## config.mk

```make
export PLATFORM = ihp-sg13g2
export DESIGN_NAME = regfile_dump_reader
export DESIGN_NICKNAME = d
export VERILOG_FILES = /design/src/rtl/regfile_dump_reader.sv
export SDC_FILE = /design/constraint.sdc
export NUM_CORES = 1
export LEC_CHECK = 0
export ABC_AREA = 1
export ABC_CLOCK_PERIOD_IN_PS = 2000
export BUFFER_PORTS_ARGS = -buffer_cell sg13g2_buf_2
export CAP_MARGIN = 20
export CELL_PAD_IN_SITES_DETAIL_PLACEMENT = 2
export CELL_PAD_IN_SITES_GLOBAL_PLACEMENT = 2
export CORE_ASPECT_RATIO = 2
export CORE_UTILIZATION = 30
export CTS_CLUSTER_DIAMETER = 40
export DETAILED_ROUTE_END_ITERATION = 8
export PLACE_DENSITY_LB_ADDON = 0.08
export SETUP_SLACK_MARGIN = 0.1
export SLEW_MARGIN = 40
export SYNTH_ARGS = -nofsm -noshare
export SYNTH_HDL_FRONTEND = slang
export SYNTH_SLANG_ARGS = --single-unit
```

## constraint.sdc

```tcl
create_clock -name CLK -period 2 [get_ports CLK]
set_input_delay 0.1 -clock CLK [delete_from_list [all_inputs] [get_ports CLK]]
set_output_delay 0.1 -clock CLK [all_outputs]
set_load 0.01 [all_outputs]
```

## src/rtl/regfile_dump_reader.sv

```systemverilog
// Debug read-out engine: walks registers FIRST_REG..LAST_REG through a spare
// register-file read port and streams each word MSB-first as bytes.
//
// state | meaning
// IDLE  | waiting for start; index parked at FIRST_REG
// LOAD  | capture rd for the current index into the shift register
// SEND  | offer shift[31:24]; shift on each accepted byte
// DONE  | one-cycle done pulse; index rewinds to FIRST_REG
module regfile_dump_reader #(
  parameter int FIRST_REG = 0,
  parameter int LAST_REG  = 31
) (
  input  logic        CLK,
  input  logic        reset,
  input  logic        start,
  output logic [4:0]  ra,
  input  logic [31:0] rd,
  output logic [7:0]  tx_data,
  output logic        tx_valid,
  input  logic        tx_ready,
  output logic        busy,
  output logic        done
);

  if (FIRST_REG < 0 || FIRST_REG > LAST_REG || LAST_REG > 31) begin : g_bad_params
    $error("regfile_dump_reader: need 0 <= FIRST_REG <= LAST_REG <= 31");
  end

  localparam logic [4:0] FIRST_IDX = 5'(FIRST_REG);
  localparam logic [4:0] LAST_IDX  = 5'(LAST_REG);

  typedef enum logic [1:0] {
    S_IDLE = 2'd0,
    S_LOAD = 2'd1,
    S_SEND = 2'd2,
    S_DONE = 2'd3
  } state_t;

  state_t      state_q, state_d;
  logic [4:0]  index_q, index_d;
  logic [1:0]  byte_cnt_q, byte_cnt_d;
  logic [31:0] shift_q, shift_d;

  always_ff @(posedge CLK) begin
    if (reset) begin
      state_q    <= S_IDLE;
      index_q    <= FIRST_IDX;
      byte_cnt_q <= 2'd0;
      shift_q    <= 32'd0;
    end else begin
      state_q    <= state_d;
      index_q    <= index_d;
      byte_cnt_q <= byte_cnt_d;
      shift_q    <= shift_d;
    end
  end

  always_comb begin
    state_d    = state_q;
    index_d    = index_q;
    byte_cnt_d = byte_cnt_q;
    shift_d    = shift_q;
    tx_valid   = 1'b0;
    busy       = 1'b0;
    done       = 1'b0;

    case (state_q)
      S_IDLE: begin
        if (start) state_d = S_LOAD;
      end
      S_LOAD: begin
        busy       = 1'b1;
        shift_d    = rd;
        byte_cnt_d = 2'd0;
        state_d    = S_SEND;
      end
      S_SEND: begin
        busy     = 1'b1;
        tx_valid = 1'b1;
        if (tx_ready) begin
          shift_d    = {shift_q[23:0], 8'h00};
          byte_cnt_d = byte_cnt_q + 2'd1;
          // Last-register test comes first so index never wraps past 31.
          if (byte_cnt_q == 2'd3) begin
            if (index_q == LAST_IDX) begin
              state_d = S_DONE;
            end else begin
              index_d = index_q + 5'd1;
              state_d = S_LOAD;
            end
          end
        end
      end
      S_DONE: begin
        done    = 1'b1;
        index_d = FIRST_IDX;
        state_d = S_IDLE;
      end
      default: state_d = S_IDLE;
    endcase
  end

  assign ra      = index_q;
  assign tx_data = shift_q[31:24];

endmodule
```

## ihp-sg13g2_excerpts/config.mk

```make
# From ihp-sg13g2/config.mk (excerpt)
# The design's config.mk overrides what is set with ?=.
export DONT_USE_CELLS += \
sg13g2_lgcp_1 \
sg13g2_sighold \
sg13g2_slgcp_1 \
sg13g2_dfrbp_2
export IO_PLACER_V ?= Metal2
export IO_PLACER_H ?= Metal3
export MIN_ROUTING_LAYER    ?= Metal2
export MAX_ROUTING_LAYER    ?= Metal5
```

## ihp-sg13g2_excerpts/tech.lef

```lef
# From ihp-sg13g2/lef/sg13g2_tech.lef (excerpt)
LAYER Metal1
  TYPE ROUTING ;
  DIRECTION HORIZONTAL ;
  PITCH 0.42 ;
  WIDTH 0.16 ;
END Metal1
LAYER Metal2
  TYPE ROUTING ;
  DIRECTION VERTICAL ;
  PITCH 0.48 ;
  WIDTH 0.20 ;
END Metal2
LAYER Metal3
  TYPE ROUTING ;
  DIRECTION HORIZONTAL ;
  PITCH 0.42 ;
  WIDTH 0.20 ;
END Metal3
LAYER Metal4
  TYPE ROUTING ;
  DIRECTION VERTICAL ;
  PITCH 0.48 ;
  WIDTH 0.20 ;
END Metal4
LAYER Metal5
  TYPE ROUTING ;
  DIRECTION HORIZONTAL ;
  PITCH 0.42 ;
  WIDTH 0.20 ;
END Metal5
# From ihp-sg13g2/lef/sg13g2_stdcell.lef (excerpt)
SITE CoreSite
  CLASS CORE ;
  SIZE 0.48 BY 3.78 ;
END CoreSite
```

## ihp-sg13g2_excerpts/setRC.tcl

```tcl
# From ihp-sg13g2/setRC.tcl (excerpt)
# kohm/um and pF/um, for estimates until the routed wires are extracted.
set_layer_rc -layer Metal2 -resistance 2.53519E-03 -capacitance 1.69121E-04
set_layer_rc -layer Metal3 -resistance 1.54329E-03 -capacitance 1.82832E-04
set_layer_rc -layer Metal4 -resistance 6.31424E-04 -capacitance 1.66454E-04
set_layer_rc -layer Metal5 -resistance 6.84051E-04 -capacitance 8.57431E-05
set_wire_rc -signal -resistance 2.07259E-03 -capacitance 1.73072E-04
set_wire_rc -clock -resistance 2.48603E-03 -capacitance 1.44812E-04
```

## ihp-sg13g2_excerpts/cells.lib

```liberty
/* An excerpt, not the whole library; the values are those that the flow read. Cells: for some kinds
   of gate, the type with the most total area after synthesis (run 1). Some cells of the worst setup
   path after synthesis (run 1) are included. Some of that path's arcs have their delay table, in
   full. Everything else is left out. */
/* ihp-sg13g2/lib/sg13g2_stdcell_typ_1p20V_25C.lib */
library (sg13g2_stdcell_typ_1p20V_25C) {
  delay_model : table_lookup;
  capacitive_load_unit (1,pf);
  leakage_power_unit : "1pW";
  time_unit : "1ns";
  voltage_unit : "1V";
  input_threshold_pct_fall : 50;
  input_threshold_pct_rise : 50;
  nom_temperature : 25;
  nom_voltage : 1.2;
  output_threshold_pct_fall : 50;
  output_threshold_pct_rise : 50;
  slew_lower_threshold_pct_fall : 20;
  slew_lower_threshold_pct_rise : 20;
  slew_upper_threshold_pct_fall : 80;
  slew_upper_threshold_pct_rise : 80;
  operating_conditions (sg13g2_stdcell_typ_1p20V_25C) {
    process : 1;
    temperature : 25;
    voltage : 1.2;
  }
  lu_table_template (TIMING_DELAY_7x7ds1) {
    variable_1 : input_net_transition;
    variable_2 : total_output_net_capacitance;
  }
  cell (sg13g2_a21oi_1) {
    area : 9.072;
    cell_leakage_power : 114.477;
    pin (Y) {
      direction : "output";
      function : "!((A1*A2)+B1)";
      max_capacitance : 0.3;
    }
    pin (A1) {
      direction : "input";
      capacitance : 0.00301392;
    }
    pin (A2) {
      direction : "input";
      capacitance : 0.00304949;
    }
    pin (B1) {
      direction : "input";
      capacitance : 0.00287829;
    }
  }
  cell (sg13g2_buf_1) {
    area : 7.2576;
    cell_leakage_power : 110.317;
    pin (X) {
      direction : "output";
      function : "A";
      max_capacitance : 0.3;
      timing () {
        related_pin : "A";
        timing_sense : positive_unate;
        timing_type : combinational;
        cell_rise (TIMING_DELAY_7x7ds1) {
          index_1 ("0.0186, 0.0966, 0.174, 0.3294, 0.6408, 1.263, 2.5074");
          index_2 ("0.001, 0.0234, 0.039, 0.0648, 0.108, 0.18, 0.3");
          values ( \
            "0.0497009, 0.115315, 0.158891, 0.230819, 0.350969, 0.551218, 0.884669", \
            "0.0829743, 0.149228, 0.192875, 0.26469, 0.385024, 0.585176, 0.91895", \
            "0.103788, 0.170779, 0.214343, 0.286279, 0.406452, 0.606907, 0.940268", \
            "0.132908, 0.202704, 0.246186, 0.317797, 0.437829, 0.63809, 0.971759", \
            "0.172056, 0.249008, 0.292117, 0.363637, 0.483223, 0.683356, 1.01661", \
            "0.224761, 0.315172, 0.358203, 0.429152, 0.5489, 0.747993, 1.08054", \
            "0.295565, 0.406667, 0.45348, 0.525325, 0.64542, 0.845755, 1.1786" \
          );
        }
      }
    }
    pin (A) {
      direction : "input";
      capacitance : 0.00226339;
    }
  }
  cell (sg13g2_dfrbpq_1) {
    area : 48.9888;
    cell_leakage_power : 510.516;
    pin (Q) {
      direction : "output";
      function : "IQ";
      max_capacitance : 0.3;
    }
    pin (CLK) {
      direction : "input";
      capacitance : 0.00276968;
    }
    pin (D) {
      direction : "input";
      capacitance : 0.00141962;
    }
    pin (RESET_B) {
      direction : "input";
      capacitance : 0.00508666;
    }
    ff (IQ,IQN) {
      clear : "RESET_B'";
      clocked_on : "CLK";
      next_state : "D";
    }
  }
  cell (sg13g2_nand2_1) {
    area : 7.2576;
    pin (Y) {
      direction : "output";
      function : "!(A*B)";
      max_capacitance : 0.3;
      timing () {
        related_pin : "A";
        timing_sense : negative_unate;
        timing_type : combinational;
        cell_rise (TIMING_DELAY_7x7ds1) {
          index_1 ("0.0186, 0.0966, 0.174, 0.3294, 0.6408, 1.263, 2.5074");
          index_2 ("0.001, 0.0234, 0.039, 0.0648, 0.108, 0.18, 0.3");
          values ( \
            "0.022718, 0.0868603, 0.130096, 0.20142, 0.320847, 0.520133, 0.85146", \
            "0.0437056, 0.129513, 0.174291, 0.246105, 0.365471, 0.565524, 0.89649", \
            "0.0541793, 0.163308, 0.213434, 0.287968, 0.407899, 0.606988, 0.938816", \
            "0.0673349, 0.215685, 0.278617, 0.36541, 0.493274, 0.695091, 1.0268", \
            "0.0822709, 0.29173, 0.37664, 0.49014, 0.644312, 0.865312, 1.20561", \
            "0.0964593, 0.388683, 0.511224, 0.665425, 0.871485, 1.1448, 1.53076", \
            "0.10454, 0.507495, 0.681373, 0.905076, 1.19194, 1.56387, 2.05647" \
          );
        }
      }
    }
    pin (A) {
      direction : "input";
      capacitance : 0.00288593;
    }
    pin (B) {
      direction : "input";
      capacitance : 0.00297812;
    }
  }
  cell (sg13g2_nor2_1) {
    area : 7.2576;
    pin (Y) {
      direction : "output";
      function : "!(A+B)";
      max_capacitance : 0.3;
      timing () {
        related_pin : "B";
        timing_sense : negative_unate;
        timing_type : combinational;
        cell_rise (TIMING_DELAY_7x7ds1) {
          index_1 ("0.0186, 0.0966, 0.174, 0.3294, 0.6408, 1.263, 2.5074");
          index_2 ("0.001, 0.0234, 0.039, 0.0648, 0.108, 0.18, 0.3");
          values ( \
            "0.0354437, 0.167884, 0.257977, 0.406183, 0.654438, 1.06774, 1.75696", \
            "0.0583183, 0.203188, 0.293381, 0.442158, 0.690831, 1.10461, 1.79402", \
            "0.0706742, 0.236449, 0.327929, 0.476635, 0.725244, 1.14, 1.82824", \
            "0.0875366, 0.294866, 0.395804, 0.54924, 0.798443, 1.21217, 1.90141", \
            "0.110238, 0.382659, 0.507416, 0.682432, 0.944948, 1.36212, 2.05097", \
            "0.139966, 0.503209, 0.664244, 0.885028, 1.19355, 1.64636, 2.34522", \
            "0.178398, 0.659607, 0.878351, 1.16965, 1.5666, 2.11326, 2.89652" \
          );
        }
      }
    }
    pin (A) {
      direction : "input";
      capacitance : 0.00304068;
    }
    pin (B) {
      direction : "input";
      capacitance : 0.00291906;
    }
  }
  cell (sg13g2_nor2b_1) {
    area : 9.072;
    cell_leakage_power : 130.258;
    pin (Y) {
      direction : "output";
      function : "!(A+!B_N)";
      max_capacitance : 0.3;
    }
    pin (A) {
      direction : "input";
      capacitance : 0.00292348;
    }
    pin (B_N) {
      direction : "input";
      capacitance : 0.00226593;
    }
  }
  cell (sg13g2_o21ai_1) {
    area : 9.072;
    cell_leakage_power : 126.64;
    pin (Y) {
      direction : "output";
      function : "!((A1+A2)*B1)";
      max_capacitance : 0.3;
    }
    pin (A1) {
      direction : "input";
      capacitance : 0.00337155;
    }
    pin (A2) {
      direction : "input";
      capacitance : 0.0033406;
    }
    pin (B1) {
      direction : "input";
      capacitance : 0.00320963;
    }
  }
}
```

# [The excerpt's cells in the synthesized netlist (run 1)]
[synth_cells_by_type] lib_cell="dfrbpq_1" count=41 total_area_um2=2008.5
[synth_cells_by_type] lib_cell="a21oi_1" count=55 total_area_um2=499.0
[synth_cells_by_type] lib_cell="nor2b_1" count=29 total_area_um2=263.1
[synth_cells_by_type] lib_cell="o21ai_1" count=25 total_area_um2=226.8
[synth_cells_by_type] lib_cell="buf_1" count=15 total_area_um2=108.9
[synth_cells_by_type] lib_cell="nor2_1" count=15 total_area_um2=108.9
[synth_cells_by_type] lib_cell="nand2_1" count=12 total_area_um2=87.1
[synth_cells_by_type] lib_cell="types not in the excerpt (14)" count=45 total_area_um2=446.0
[synth_cells_by_type] lib_cell="total" count=237 total_area_um2=3748.2

# [Slew, load and delay along the worst setup path after synthesis (run 1)]
# No wires, ideal clock.
[synth_path_start] kind="register to register" launch_clk_at_ns=0.0000
[synth_arcs] lib_cell="dfrbpq_1" arc="CLK to Q" edge_in_out="rise to rise" input_transition_ns=0.0000 load_pF=0.0177 cell_delay_ns=0.1960 out_arrival_ns=0.1960
[synth_arcs] lib_cell="inv_1" arc="A to Y" edge_in_out="rise to fall" input_transition_ns=0.0814 load_pF=0.0088 cell_delay_ns=0.0614 out_arrival_ns=0.2574
[synth_arcs] lib_cell="nor2_1" arc="B to Y" edge_in_out="fall to rise" input_transition_ns=0.0446 load_pF=0.0080 cell_delay_ns=0.0861 out_arrival_ns=0.3435
[synth_arcs] lib_cell="buf_1" arc="A to X" edge_in_out="rise to rise" input_transition_ns=0.0880 load_pF=0.0310 cell_delay_ns=0.1669 out_arrival_ns=0.5103
[synth_arcs] lib_cell="inv_1" arc="A to Y" edge_in_out="rise to fall" input_transition_ns=0.1347 load_pF=0.0028 cell_delay_ns=0.0524 out_arrival_ns=0.5627
[synth_arcs] lib_cell="nand2_1" arc="A to Y" edge_in_out="fall to rise" input_transition_ns=0.0360 load_pF=0.0123 cell_delay_ns=0.0622 out_arrival_ns=0.6249
[synth_arcs] lib_cell="nor2b_1" arc="B_N to Y" edge_in_out="rise to rise" input_transition_ns=0.0658 load_pF=0.0058 cell_delay_ns=0.1201 out_arrival_ns=0.7450
[synth_arcs] lib_cell="nor3_2" arc="B to Y" edge_in_out="rise to fall" input_transition_ns=0.0677 load_pF=0.0014 cell_delay_ns=0.0436 out_arrival_ns=0.7886
[synth_capture] arrival_ns=0.7886 required_time_ns=1.8806 setup_slack_ns=1.0920

==> summary.md, run 1 <==
| Metric | Value |
|---|---|
| Tightest Hold Check Type | in -> reg |
| Post-synthesis xor/xnor area fraction | 0% |
| Sequential share of power | 59.7% |
| Ant. Diodes | 0 |
| Post-DP Area | between 0.004 and 0.005 mm² |
| Critical-path cell list | inv_2 > nor2_2 > buf_1 > buf_1 > buf_1 > buf_1 > nor2b_1 > a21oi_1 > a21oi_1 |
| Clk root buf | buf_8 |
| Antenna violations before repair | 0 |
| Net count, final | ~370 |
| Routability Congestion | 0.485 |
| Dpl cells | approximately 330 |
| WHS | 0.108 ns |
| Comb power frac | between 10% and 20% |
| Min Tclk post-route | 1.41 ns |
| Clock transition at path regs | approximately 0.03 ns |
| CP startpoint | state_q[1] |
| DR WL/cell | between 20 and 25 µm |
| Highest Clock Rate | between 700 and 800 MHz |
| Vias after detailed routing | 1762 |
| H-tree Lvls | 3 |
| PostCTS Resize Cnt | 0 |
| Switching pwr | approximately 0.46 mW |
| All-layer global routing usage | under 10% |
| Mux contribution to synthesized area | 0% |
| Max-fanout violation count | 0 |
| Post-synth cell types | 21 |
| Cell area power density | about 460 mW/mm² |
| Final setup violation count | 0 |
| CP max stage cell | dfrbpq_1 |
| Vias per cell | 5.15 |
| GRT overflow | 0 |
| Worst-skew pair later-pin latency | between 0.15 and 0.2 ns |
| Number of global-route vias before repair | a little over 2000 |
| DRC Markers | 0 |
| TritonCTS clock tree | built |
| Max transition margin | 89.6% |
| Die Y | 193 µm |
| Post-route ant nets | 0 |
| Worst-path maximum fanout | 8 |
| IO buf count | just over 50 |
| HPWL Detailed | 6.66 mm |
| CP Launch Type | register |
| Clock share of power | 26.7% |
| Clk buf depth | 2 |
| Starting Density | 30.7% |
| Kind of end point of the critical path | register |
| Post-CTS setup buffer count | 0 |
| Peak supply drop | 2.79 mV |
| Switching share of power | 21.1% |
| Ports | 52 |
| CTS sink cnt | a little over 40 |
| Slew Viols, Final | 0 |
| DR pass1 iterations | 4 |
| Hold Crit Start | reset |
| N_taps | 0 |
| Rows | 41 |
| # Max-Cap Violations | 0 |
| Synth Area per Inst | roughly 16 µm² |
| # hold bufs at CTS | 0 |
| Most common cell after layout, fill and taps aside | a21oi_1 |
| Final Hold Vio Count | 0 |
| Area grow syn2layout | 24.9% |
| Most frequent CP cell | buf_1 |
| DR iter-0 viols | 71 |
| Register area share after synthesis | a little over half |
| Data arrival, critical path | 1.46 ns |
| Leak | 471 nW |
| Mapped Cells | 237 |
| Final WL | 8.44 mm |
| Final Cell Area | roughly 0.0047 mm² |
| Wire length of the first global-routing pass | between 10 and 15 mm |
| Clock skew | about 0.0019 ns |
| Outcome | finished, final reports clean |
| Proportion of layout cells with a drive suffix above 1 | 20.2% |
| Setup TNS | 0 ns |
| Cell Area, Synth | ~0.0037 mm² |
| Synth warnings | 1 |
| Total internal power | roughly 1.7 mW |
| Main combinational cell family by area after synthesis | compound AO/OA/AOI/OAI gates |
| Compound-gate portion of the synthesized area | 22.1% |
| Yosys reg bits | 41 |
| Final Cycle Share | between 70 and 80% |
| Largest net degree at the start of global routing | 9 |
| CTS Buf Count | 9 |
| Fill cell count | 890 |
| Reg2reg start | state_q[1] |
| Die ar. | 0.0220 mm² |
| Most frequent cells in the layout | a21oi_1, buf_2, dfrbpq_1, tiehi, nor2b_1 |
| Slew @ Worst Pin | ~0.26 ns |
| Die width | roughly 110 µm |
| RSZ-0062 raised after global routing | false |
| Post-route insts no fill | roughly 340 |
| CORE AREA | between 0.01 and 0.015 mm² |
| WP data required | 2.05 ns |
| Largest stage delay on the critical path | approximately 0.21 ns |
| Simple-gate share of the synthesized area | around 16% |
| WS Path Type | reg -> reg |
[routing by layer]
metal   routed length [µm]  share of wire [%]  up-vias  global-route usage [%]
Metal5                   0                  0        -                       0
Metal4                  32               0.38        0                       0
Metal3                3210                 38        7                    7.82
Metal2                5200                 62      759                    16.0
Metal1                   -                  -      996                       -
[registers in the layout, summed over array words and instances, names as in the netlist]
name        flops
shift_q        32
state_q         2
byte_cnt_q      2
ra              5
[cells by family (layout without fill, tap and decap cells)]
kind of cell    Yosys count  count (layout)
simple gates             71              71
compound gates           89              89
buf+inv                  35             100
flops                    41              41
other cells               1              41
[area by class of cell]
class	count	area (µm²)	share of cell area, %
Clock buffer	9	212	4.53
Timing Repair Buffer	71	610	13.0
Inverter	13	78.0	1.67
Tie cell	41	298	6.35
Multi-Input combinational cell	160	1440	30.7
Sequential cell	41	2010	42.9
Clock inverter	7	38.1	0.814
[critical path, delay by kind of cell (launching register included)]
kind                   cells  cell delay (ns)
buffers and inverters      5             0.77
and+or+nand+nor            2             0.14
AOI/OAI and AO/OA          2             0.15
DFF                        1             0.21
[through the flow]
stage | total power [mW] | utilization, % | setup slack, ns
3_5_place_dp | 1.60 | 36.3 | 0.572
3_3_place_gp | 1.59 | 36.3 | 0.656
4_1_cts | 2.19 | 38.4 | 0.562
2_1_floorplan | 1.51 | - | 1.09
6_report | 2.16 | 38.4 | 0.593
5_1_grt | 2.28 | 38.4 | 0.389
[power by group through the flow]
stage                     registers, mW  clock network [mW]  logic [mW]
after floorplan                    1.29                   0       0.220
after global placement             1.30                   0       0.292
after detailed placement           1.30                   0       0.297
after CTS                          1.29               0.597       0.299
after global routing               1.30               0.637       0.339
final                              1.29               0.577       0.294
[cell usage after synthesis, drive strengths merged]
cell,number,area (µm²)
a21oi,56,513
a22oi,8,86.8
buf,22,216
dfrbpq,41,2010
inv,13,78.0
nand2,14,109
nand3,5,45.4
nor2,17,131
nor2b,29,263
nor3,5,52.6
nor4,1,10.9
o21ai,25,227
tiehi,1,7.26
[path summary, 6_finish.rpt]
kind / end / slack [ns] / depth (start not counted)
max: shift_q[31] / 0.59 / 9
min: state_q[1] / 0.11 / 2
max reg2reg: shift_q[31] / 0.59 / 9
min reg2reg: byte_cnt_q[1] / 0.30 / 2
No activity file was read; power rests on OpenSTA's default activity.
==> run 2, diff against run 1 <==
--- a/config.mk
+++ b/config.mk
@@ -5,8 +5,8 @@
 export SDC_FILE = /design/constraint.sdc
 export NUM_CORES = 1
 export LEC_CHECK = 0
-export ABC_AREA = 1
-export ABC_CLOCK_PERIOD_IN_PS = 2000
+export ABC_AREA = 0
+export ABC_CLOCK_PERIOD_IN_PS = 1200
 export BUFFER_PORTS_ARGS = -buffer_cell sg13g2_buf_2
 export CAP_MARGIN = 20
 export CELL_PAD_IN_SITES_DETAIL_PLACEMENT = 2
==> constraint.sdc (replaced) <==
create_clock -name CLK -period 1.2 [get_ports CLK]
set_input_delay 0.06 -clock CLK [delete_from_list [all_inputs] [get_ports CLK]]
set_output_delay 0.06 -clock CLK [all_outputs]
set_load 0.01 [all_outputs]
==> summary.md, run 2 <==
| Metric | Value |
|---|---|
| Routability Congestion | 0.495 (+2.0%) |
| Ant. Diodes | 0 (unchanged) |
| Cell area power density | 646 mW/mm² (+40%) |
| Antenna violations before repair | 0 (unchanged) |
| DR iter-0 viols | 96 (+35%) |
| Worst R2R Path Depth | 6 (-3) |
| Clock skew | 0.00170 ns (-0.000184 ns) |
| Largest cells by area after synthesis | dfrbpq_1, mux2_1, nor2_1, nor3_2, nor2_2 |
| Die Y | 204 µm (+5.7%) |
| Hold depth | 2 (unchanged) |
| Setup TNS | 0 ns (unchanged) |
| Post-route ant nets | 0 (unchanged) |
| CTS sink cnt | 41 (unchanged) |
| Post-DP Area | 0.00496 mm² (+12%) |
| Synth Area per Inst | 17.9 µm² (+13%) |
| Wire length of the first global-routing pass | 13.9 mm (+2.6%) |
| Register area share after synthesis | 46.8% (-6.8 points) |
| Worst-path maximum fanout | 6 (-2) |
| Net count, final | 389 (+4.3%) |
| Hold Crit Start | reset |
| Commonest cells post-synth | nor2_1, dfrbpq_1, mux2_1 |
| Vias after detailed routing | 1824 (+3.5%) |
| Top reg by flops | shift_q |
| Flop-to-flop setup slack | 0.16 ns (-0.43 ns) |
| RSZ-0062 raised after global routing | true |
| N_taps | 0 (unchanged) |
| Critical-path cell list | nand2b_2 > buf_4 > buf_1 > mux2_1 > nor2_2 > nor3_2 |
| Yosys reg bits | 41 (unchanged) |
| Most common cell after layout, fill and taps aside | buf_2 |
| Most used DFF post-synth | dfrbpq_1 |
| CP Launch Type | register |
| Post-synth top area share | 46.8% (-6.8 points) |
| Final WL | 9.03 mm (+6.9%) |
| Final Cycle Share | 86.5% (+16 points) |
| Area leader, netlist | dfrbpq_1 |
| Cell Area, Synth | 0.00429 mm² (+14%) |
| Largest net degree at the start of global routing | 9 (unchanged) |
| HPWL Detailed | 7.07 mm (+6.1%) |
| Leak | 549 nW (+17%) |
| Proportion of layout cells with a drive suffix above 1 | 33.2% (+13 points) |
| WP data required | 1.25 ns (-0.80 ns) |
| Final Hold Vio Count | 0 (unchanged) |
| Slew Viols, Final | 0 (unchanged) |
| Max reg flops | 32 (unchanged) |
| Final setup violation count | 0 (unchanged) |
| Mapped Cells | 240 (+1.3%) |
| Clk buf depth | 2 (unchanged) |
| WS Path Type | reg -> reg |
| # Max-Cap Violations | 0 (unchanged) |
| DRC Markers | 0 (unchanged) |
| Post-layout util | 37.8% (-0.54 points) |
| Multi-input combinational cell area | 0.00192 mm² (+34%) |
| DR pass1 iterations | 4 (unchanged) |
| Largest stage delay on the critical path | 0.22 ns (about the same) |
| CP max stage cell | dfrbpq_1 |
| Die ar. | 0.0244 mm² (+11%) |
| Starting Density | 30.7% (about the same) |
| Clk root buf | buf_8 |
| Vias per cell | 5.09 (-1.1%) |
| Tot Pwr | 3.41 mW (+58%) |
| Capturing point of the worst reg2reg path | shift_q[14] |
| TritonCTS clock tree | built |
| IO buf count | 51 (unchanged) |
| Ports | 52 (unchanged) |
| Rows | 44 (+7.3%) |
| Reg2reg start | state_q[0] |
| Synth warnings | 1 (unchanged) |
| Max transition margin | 93.2% (+3.6 points) |
| All-layer global routing usage | 5.37% (-0.38 points) |
| H-tree Lvls | 3 (unchanged) |
| Outcome | finished, final reports clean |
| Post-synth cell types | 30 (+43%) |
| Max-fanout violation count | 0 (unchanged) |
| Peak supply drop | 7.84 mV (+180%) |
| Clock transition at path regs | 0.03 ns (about the same) |
| CTS Buf Count | 9 (unchanged) |
| Number of global-route vias before repair | 2086 (+1.4%) |
| Area grow syn2layout | 23.3% |
| Worst-skew pair later-pin latency | 0.18 ns (about the same) |
| Most frequent cells in the layout | buf_2, nor2_1, dfrbpq_1, tiehi, mux2_1 |
| Kind of end point of the critical path | register |
| Tightest Hold Check Type | in -> reg |
| DR WL/cell | 25.2 µm (+2.1%) |
| WHS Endpoint | state_q[1] |
| Highest Clock Rate | 964 MHz (+36%) |
| Die width | 120 µm (+4.8%) |
| Final Cell Area | 0.00529 mm² (+13%) |
| Slew @ Worst Pin | 0.170 ns (-0.0904 ns) |
| Top-count cell post-synth | nor2_1 |
| Fill cell count | 1000 (+12%) |
| Seq. cell area | 0.00201 mm² (unchanged) |
| Min Tclk post-route | 1.04 ns (-0.369 ns) |
| Data arrival, critical path | 1.09 ns (-0.37 ns) |
| CORE AREA | 0.0140 mm² (+15%) |
| WHS | 0.0501 ns (-0.0583 ns) |
| GRT overflow | 0 (unchanged) |
-- run 2: layer usage --
| metal | wire [µm] | global-route usage, % | up-vias |
|---|---|---|---|
| Metal1 | - | - | 1030 |
| Metal2 | 5510 | 14.7 | 790 |
| Metal3 | 3510 | 7.49 | 4 |
| Metal4 | 10 | 0 | 0 |
| Metal5 | 0 | 0 | - |
-- run 2: area by class of cell --
| type | count | area share, % |
|---|---|---|
| Tie cell | 41 | 5.63 |
| Multi-Input combinational cell | 171 | 36.3 |
| Clock inverter | 7 | 0.721 |
| Clock buffer | 9 | 4.02 |
| Inverter | 3 | 0.549 |
| Sequential cell | 41 | 38.0 |
| Timing Repair Buffer | 86 | 14.8 |
-- run 2: worst max path at each step --
stage | from | endpoint | slack, ns | cells after the start
final | state_q[0] | shift_q[14] | 0.16 | 6
after floorplan | state_q[0] | shift_q[15] | 0.32 | 7
after global placement | state_q[0] | shift_q[25] | 0.11 | 5
after detailed placement | state_q[0] | shift_q[9] | 0.04 | 5
after CTS | state_q[0] | shift_q[24] | 0.11 | 6
after global routing | state_q[0] | shift_q[11] | 0.08 | 6
-- run 2: logic make-up after synthesis --
group | synth area share [%]
DFF | 46.8
and+or+nand+nor | 30.5
buffers and inverters | 8.21
AOI/OAI and AO/OA | 3.68
other | 0.169
muxes | 10.6
-- run 2: stage by stage --
stage / cells / setup slack [ns]
floorplan: 280 / 0.316
global placement: 335 / 0.110
detailed placement: 335 / 0.0409
CTS: 354 / 0.114
global route: 358 / 0.0785
finish: 358 / 0.162
-- run 2: power by group --
part           internal, mW  switching (mW)
Combinational         0.211           0.225
Clock                 0.568           0.388
Sequential             1.98          0.0368
Total                  2.76           0.650
-- run 2: worst max-delay path, delay by kind of cell, from the launching register on --
| kind | cells | cell delay [ns] |
|---|---|---|
| buffers and inverters | 2 | 0.27 |
| multiplexers | 1 | 0.18 |
| AND/OR/NAND/NOR | 3 | 0.25 |
| flip-flops | 1 | 0.22 |
-- run 2: repair_timing --
item                                    4_1_cts  5_1_grt
endpoints found under the setup margin       22       18
endpoints found under the hold margin         0        0
pin swaps                                     1        1
setup buffers                                 3        4
resized for setup                             1        5
hold buffers                                  0        0
